--- config.mk ---
export PLATFORM = ihp-sg13g2
export DESIGN_NAME = parser_flat
export DESIGN_NICKNAME = d
export VERILOG_FILES = /design/src/rtl/parser_if.sv /design/src/rtl/parser.sv /design/src/flat_wrapper.sv
export SDC_FILE = /design/constraint.sdc
export NUM_CORES = 2
export LEC_CHECK = 0
export ABC_AREA = 1
export CORE_MARGIN = 22
export CORE_UTILIZATION = 42
export CTS_CLUSTER_SIZE = 5
export DETAILED_ROUTE_END_ITERATION = 10
export DONT_BUFFER_PORTS = 1
export GPL_ROUTABILITY_DRIVEN = 0
export PLACE_DENSITY = 0.57
export SKIP_CTS_REPAIR_TIMING = 1
export SLEW_MARGIN = 10
export SYNTH_ARGS = -nofsm -noshare
export SYNTH_HDL_FRONTEND = slang
export SYNTH_SLANG_ARGS = --single-unit
--- constraint.sdc ---
create_clock -name clk -period 28.2 [get_ports clk]
set_input_delay 4.23 -clock clk [delete_from_list [all_inputs] [get_ports clk]]
set_output_delay 4.23 -clock clk [all_outputs]
set_load 0.01 [all_outputs]
--- src/rtl/parser_if.sv ---
// Word-stream ingress and record egress bundle for the packet parser.
// master = packet source / record sink, slave = parser.
interface parser_if #(
   parameter int MAX_PAYLOAD = 34
);
   logic [31:0]                   dataIn;
   logic                          dataIn_val;
   logic                          dataIn_ready;
   logic                          dataIN_last;
   logic [0:24+8*MAX_PAYLOAD-1]   dataOut;
   logic                          dataOut_val;
   logic                          dataOut_ready;
   logic                          packetLost;

   modport master (
      output dataIn, dataIn_val, dataIN_last, dataOut_ready,
      input  dataIn_ready, dataOut, dataOut_val, packetLost
   );

   modport slave (
      input  dataIn, dataIn_val, dataIN_last, dataOut_ready,
      output dataIn_ready, dataOut, dataOut_val, packetLost
   );
endinterface

--- src/rtl/parser.sv ---
// Packet header parser: pulls length/stream/sequence out of a 32-bit word stream,
// emits one fixed-width record per packet and flags per-stream sequence gaps.
module parser #(
   parameter int NUM_STREAMS = 8,
   parameter int MAX_PAYLOAD = 34
) (
   input  logic    clk,
   input  logic    reset_b,
   parser_if.slave bus
);
   localparam int REC_W = 24 + 8 * MAX_PAYLOAD;
   localparam int PTR_W = (NUM_STREAMS > 1) ? $clog2(NUM_STREAMS) : 1;

   logic                         accept, complete, isWord0, isWord1;
   logic [15:0]                  wordCount, lenReg, idReg;
   logic [31:0]                  seqNum;
   logic [MAX_PAYLOAD-1:0][7:0]  payloadReg, payloadNext;
   logic [0:REC_W-1]             recordNext, dataOutReg;
   logic                         dataOutValReg, packetLostReg;
   logic [15:0]                  lenSat;
   logic [17:0]                  wordBytes, byteCount;

   logic [NUM_STREAMS-1:0]       tblValid, hitVec;
   logic [15:0]                  tblId   [NUM_STREAMS];
   logic [31:0]                  tblLast [NUM_STREAMS];
   logic [PTR_W-1:0]             victimPtr, hitIdx, freeIdx, allocIdx;
   logic                         hit, hasFree;

   assign bus.dataIn_ready = !dataOutValReg || bus.dataOut_ready;
   assign accept    = bus.dataIn_val && bus.dataIn_ready;
   assign isWord0   = (wordCount == 16'd0);
   assign isWord1   = (wordCount == 16'd1);
   assign complete  = accept && bus.dataIN_last && !isWord0;
   assign seqNum    = {bus.dataIn[7:0], bus.dataIn[15:8], bus.dataIn[23:16], bus.dataIn[31:24]};

   assign bus.dataOut     = dataOutReg;
   assign bus.dataOut_val = dataOutValReg;
   assign bus.packetLost  = packetLostReg;

   // Saturates so an absurdly long packet cannot wrap back onto header positions.
   always_ff @(posedge clk or posedge reset_b) begin
      if (reset_b) begin
         wordCount <= '0;
      end else if (accept) begin
         if (bus.dataIN_last)
            wordCount <= '0;
         else if (wordCount != 16'hFFFF)
            wordCount <= wordCount + 16'd1;
      end
   end

   always_ff @(posedge clk or posedge reset_b) begin
      if (reset_b) begin
         lenReg <= '0;
         idReg  <= '0;
      end else if (accept && isWord0) begin
         lenReg <= {bus.dataIn[23:16], bus.dataIn[31:24]};
         idReg  <= {bus.dataIn[7:0], bus.dataIn[15:8]};
      end
   end

   // Payload byte k lives in word k/4+2, lane k%4; word0 wipes the whole buffer.
   always_comb begin
      payloadNext = payloadReg;
      for (int k = 0; k < MAX_PAYLOAD; k++) begin
         if (accept && isWord0)
            payloadNext[k] = '0;
         else if (accept && wordCount == 16'(k / 4 + 2))
            payloadNext[k] = bus.dataIn[31 - 8 * (k % 4) -: 8];
      end
   end

   always_ff @(posedge clk or posedge reset_b) begin
      if (reset_b) payloadReg <= '0;
      else         payloadReg <= payloadNext;
   end

   always_comb begin
      lenSat    = (lenReg >= 16'd8) ? lenReg - 16'd8 : 16'd0;
      wordBytes = {wordCount - 16'd1, 2'b00};
      byteCount = {2'b00, lenSat};
      if (wordBytes < byteCount)
         byteCount = wordBytes;
      if (byteCount > 18'(MAX_PAYLOAD))
         byteCount = 18'(MAX_PAYLOAD);
   end

   // Record is built from the merged buffer so the final word lands in the same edge.
   always_comb begin
      recordNext        = '0;
      recordNext[0:15]  = idReg;
      recordNext[16:23] = byteCount[7:0];
      for (int k = 0; k < MAX_PAYLOAD; k++)
         recordNext[24 + 8 * k +: 8] = payloadNext[k];
   end

   always_ff @(posedge clk or posedge reset_b) begin
      if (reset_b) begin
         dataOutReg    <= '0;
         dataOutValReg <= 1'b0;
      end else if (complete) begin
         dataOutReg    <= recordNext;
         dataOutValReg <= 1'b1;
      end else if (dataOutValReg && bus.dataOut_ready) begin
         dataOutValReg <= 1'b0;
      end
   end

   genvar gi;
   generate
      for (gi = 0; gi < NUM_STREAMS; gi++) begin : gHit
         assign hitVec[gi] = tblValid[gi] && (tblId[gi] == idReg);
      end
   endgenerate

   // Descending scan leaves the lowest matching / lowest free index.
   always_comb begin
      hit     = 1'b0;
      hitIdx  = '0;
      hasFree = 1'b0;
      freeIdx = '0;
      for (int i = NUM_STREAMS - 1; i >= 0; i--) begin
         if (hitVec[i]) begin
            hit    = 1'b1;
            hitIdx = PTR_W'(i);
         end
         if (!tblValid[i]) begin
            hasFree = 1'b1;
            freeIdx = PTR_W'(i);
         end
      end
      allocIdx = hasFree ? freeIdx : victimPtr;
   end

   always_ff @(posedge clk or posedge reset_b) begin
      if (reset_b) begin
         tblValid      <= '0;
         victimPtr     <= '0;
         packetLostReg <= 1'b0;
         for (int i = 0; i < NUM_STREAMS; i++) begin
            tblId[i]   <= '0;
            tblLast[i] <= '0;
         end
      end else begin
         packetLostReg <= accept && isWord1 && hit && (seqNum != tblLast[hitIdx] + 32'd1);
         if (accept && isWord1) begin
            if (hit) begin
               tblLast[hitIdx] <= seqNum;
            end else begin
               tblValid[allocIdx] <= 1'b1;
               tblId[allocIdx]    <= idReg;
               tblLast[allocIdx]  <= seqNum;
               if (!hasFree)
                  victimPtr <= (victimPtr == PTR_W'(NUM_STREAMS - 1)) ? '0 : victimPtr + 1'b1;
            end
         end
      end
   end
endmodule

--- src/flat_wrapper.sv ---
// flat-port wrapper written by rule: the top's interface ports become plain ports
module parser_flat 
#(
   parameter int NUM_STREAMS = 8,
   parameter int MAX_PAYLOAD = 34
)
  (clk, reset_b, bus_dataIn, bus_dataIn_val, bus_dataIN_last, bus_dataOut_ready, bus_dataIn_ready, bus_dataOut, bus_dataOut_val, bus_packetLost);
  parser_if #(.MAX_PAYLOAD(MAX_PAYLOAD)) bus_i ();
  input  logic clk;
  input  logic reset_b;
  input wire logic [$bits(bus_i.dataIn)-1:0] bus_dataIn;
  input wire logic [$bits(bus_i.dataIn_val)-1:0] bus_dataIn_val;
  input wire logic [$bits(bus_i.dataIN_last)-1:0] bus_dataIN_last;
  input wire logic [$bits(bus_i.dataOut_ready)-1:0] bus_dataOut_ready;
  output wire logic [$bits(bus_i.dataIn_ready)-1:0] bus_dataIn_ready;
  output wire logic [$bits(bus_i.dataOut)-1:0] bus_dataOut;
  output wire logic [$bits(bus_i.dataOut_val)-1:0] bus_dataOut_val;
  output wire logic [$bits(bus_i.packetLost)-1:0] bus_packetLost;
  assign bus_i.dataIn = bus_dataIn;
  assign bus_i.dataIn_val = bus_dataIn_val;
  assign bus_i.dataIN_last = bus_dataIN_last;
  assign bus_i.dataOut_ready = bus_dataOut_ready;
  assign bus_dataIn_ready = bus_i.dataIn_ready;
  assign bus_dataOut = bus_i.dataOut;
  assign bus_dataOut_val = bus_i.dataOut_val;
  assign bus_packetLost = bus_i.packetLost;
  parser #(.NUM_STREAMS(NUM_STREAMS), .MAX_PAYLOAD(MAX_PAYLOAD)) u_core (.clk(clk), .reset_b(reset_b), .bus(bus_i));
endmodule
==> impl_metrics.py <==
metrics = {
    "pwr": {
        "powerDensity_mw_per_mm2": 54.9,
        "clkPwrFrac": 0.344,
        "share_comb_of_total_power": 0.175,
        "p_switching_w": 0.00132,
        "total_power_w": 0.00552,
        "power_frac_seq": 0.481,
        "ir_worst_vdd_mv": 1.77,
        "p_leak_nw": 7350,
        "power_switching_share": 0.239,
        "intPower_w": 0.00420,
    },
    "sta": {
        "clock.fmax_ghz": 0.116,
        "finalCriticalPeriod_ns": 8.60,
        "drv_fanout": 1,
        "setup_ws_ns": 19.60,
        "slew_violations": 0,
        "rsz0062_at_grt": "no",
        "min_period_over_period": 0.305,
        "fin_tns_setup_ns": 0,
        "slew_headroom": 0.735,
        "hold_viol": 0,
        "tightest_slew_ns": 0.665,
        "setup_viol": 0,
        "skew_ns": 0.0165,
    },
    "floorplan": {
        "num_rows": 120,
        "die_w_um": 501,
        "dieArea_mm2": 0.251,
        "core_area_mm2": 0.207,
        "start_util": 0.424,
        "tapCellCount": 0,
        "die_y_um": 501,
        "io_pins": 336,
    },
    "yosys": {
        "ys_ff_latch": 1011,
        "ys_seq_area_frac": 0.564,
        "avgSynthCellArea_um2": 16.8,
        "synth_cell_types": 37,
        "syn_inst": 5217,
        "syn_area_mm2": 0.0878,
        "yosysTopAreaCell": "dfrbpq_1",
        "synthTopCellsByArea": "dfrbpq_1, nand2_1, o21ai_1",
        "ys_warn_count": 1,
        "synth.top_cell.area_share": 0.564,
    },
    "placed_design": {
        "hpwl_mm": 161,
        "post-place-ws_ns": 19.60,
        "portBuffers": 0,
        "place_area_mm2": 0.0876,
        "post-place-cells": 5318,
    },
    "worst_setup_path": {
        "required_ns": 23.97,
        "cp.depth": 1,
        "end_kind": "output pin",
        "cp.arrival_ns": 4.37,
        "crit_type": "in2out",
        "crit_family": "simple AND/OR/NAND/NOR gates",
        "critPathLaunch": "bus_dataOut_ready",
        "r2r_setup_slack_ns": 22.10,
        "worst-path-buf-inv": 0,
        "cp_slowest_cell": "nand2b_1",
        "regToRegEndpoint": "u_core.bus.packetLost",
        "startpoint_type": "input port",
        "slowest_delay_ns": 0.14,
        "worstPathMaxFanout": 3,
        "path_cells": "nand2b_1",
        "r2r_start": "u_core.idReg[0]",
        "reg2reg_depth": 32,
        "endpoint": "bus_dataIn_ready",
    },
    "clock_tree": {
        "numCtsBuffers": 252,
        "cts_max_level": 5,
        "clk_pin_slew_worst_paths_ns": 0.02,
        "clk_path_buf_depth": 4,
        "cts_sinks": 1011,
        "cts_tree": "done",
        "cts_root_buf": "buf_16",
        "clk_latency_ns": 0.43,
    },
    "detailed_routing": {
        "vias": 38500,
        "drt_pre_antenna_iters": 5,
        "wl_mm": 220,
        "ant_nets": 0,
        "vias_per_cell": 6.69,
        "avgRoutedWirePerCell_um": 38.2,
        "drc_errors": 0,
        "drt-initial-drc-count": 2369,
    },
    "layout": {
        "seq_area_mm2": 0.0495,
        "nets": 5609,
        "areaGrowthSynthToFinish_pct": 14.4,
        "layout_common_cells": "dfrbpq_1, nand2_1, o21ai_1",
        "final_common_cell": "dfrbpq_1",
        "multi_input_area_mm2": 0.0314,
        "fillCellCount": 11600,
        "final_layout_size_suffix_gt1_frac": 0.0625,
        "fin_cells": 5751,
        "stdcell_area_mm2": 0.100,
    },
    "grt": {
        "grt_antenna_before_repair": 16,
        "grt_pass1_vias": 37500,
        "grt_max_degree": 17,
        "grt_usage": 0.110,
        "grt.overflow.total": 0,
        "grt_pass1_wl_mm": 311,
    },
    "min_path": {
        "min_path_cells": 1,
        "hold_path_class": "reg2reg",
    },
    "run_status": {
        "failed_checks": "max-fanout violations",
        "outcome": "finished with violations",
    },
    "job": {
        "cap_violations": 0,
    },
}
-- registers in the layout, indices dropped and copies added, names as in the netlist --
signal	cells
u_core.payloadReg	272
u_core.tblId	128
u_core.wordCount	16
u_core.tblLast	256
u_core.idReg	16
u_core.bus.packetLost	1
u_core.victimPtr	3
u_core.tblValid	8
u_core.bus.dataOut	294
u_core.bus.dataOut_val	1
u_core.lenReg	16
-- power by group through the flow --
stage	Sequential (W)	Combinational [W]	Clock, W
floorplan	0.00270	0.000802	0
detailed placement	0.00267	0.000947	0
finish	0.00266	0.000965	0.00190
global route	0.00269	0.00107	0.00196
global placement	0.00267	0.000931	0
CTS	0.00266	0.000952	0.00190
-- routing by layer --
layer   wire [um]  global-route usage  vias to the layer above
Metal1          -                   -                    18900
Metal3     102000               0.187                     1088
Metal5        777                   0                        -
Metal2     108000               0.256                    18400
Metal4       8670             0.00195                       93
-- kinds of logic (layout without fill, tap and decap cells) --
kind of cell,count (synthesis),after routing,synth area share
AND/OR/NAND/NOR,1797,1797,0.165
AO/OA/AOI/OAI,1112,1112,0.118
flip-flops,1011,1011,0.564
buffers and inverters,914,1279,0.0783
multiplexers,273,273,0.0564
XOR/XNOR,109,109,0.0180
other,1,170,0.0000827
-- Yosys cell counts --
master / count
nand4_1: 43
nor3_1: 53
xnor2_1: 83
xor2_1: 26
a21o_1: 4
a221oi_1: 30
buf_4: 15
buf_16: 5
mux2_1: 273
inv_8: 4
a21oi_1: 346
and3_1: 10
o21ai_1: 673
nand2_1: 937
buf_8: 37
nand2b_1: 47
nor4_2: 1
nor4_1: 15
nor2_2: 12
nand2_2: 29
inv_2: 9
nand3_1: 265
nor2_1: 275
a22oi_1: 59
inv_4: 10
and2_1: 11
nand3b_1: 12
dfrbpq_1: 1011
nor2b_2: 11
inv_1: 426
nor3_2: 9
and4_1: 2
buf_2: 19
or2_1: 3
buf_1: 389
tielo: 1
nor2b_1: 62
-- worst min path at each step --
stage | startpoint | to | slack [ns]
5_1_grt | u_core.victimPtr[2] | u_core.victimPtr[2] | 0.30
2_1_floorplan | u_core.victimPtr[0] | u_core.victimPtr[0] | 0.26
3_5_place_dp | u_core.victimPtr[2] | u_core.victimPtr[2] | 0.28
6_report | u_core.victimPtr[2] | u_core.victimPtr[2] | 0.28
4_1_cts | u_core.victimPtr[2] | u_core.victimPtr[2] | 0.28
3_3_place_gp | u_core.victimPtr[0] | u_core.victimPtr[0] | 0.28
-- final cells by class --
type	count	area share
diodes	168	0.00910
clock inverters	1	0.0000542
flip-flops and latches	1011	0.493
inverters	449	0.0255
clock buffers	264	0.119
repair buffers	565	0.0408
tie cells	2	0.000144
multi-input cells	3291	0.312
-- per-stage QoR --
step / hold WS, ns / util
floorplan: 0.262 / -
global placement: 0.277 / 0.423
detailed placement: 0.276 / 0.423
CTS: 0.282 / 0.480
global route: 0.296 / 0.484
finish: 0.281 / 0.485
(Power assumes the default switching activity.)
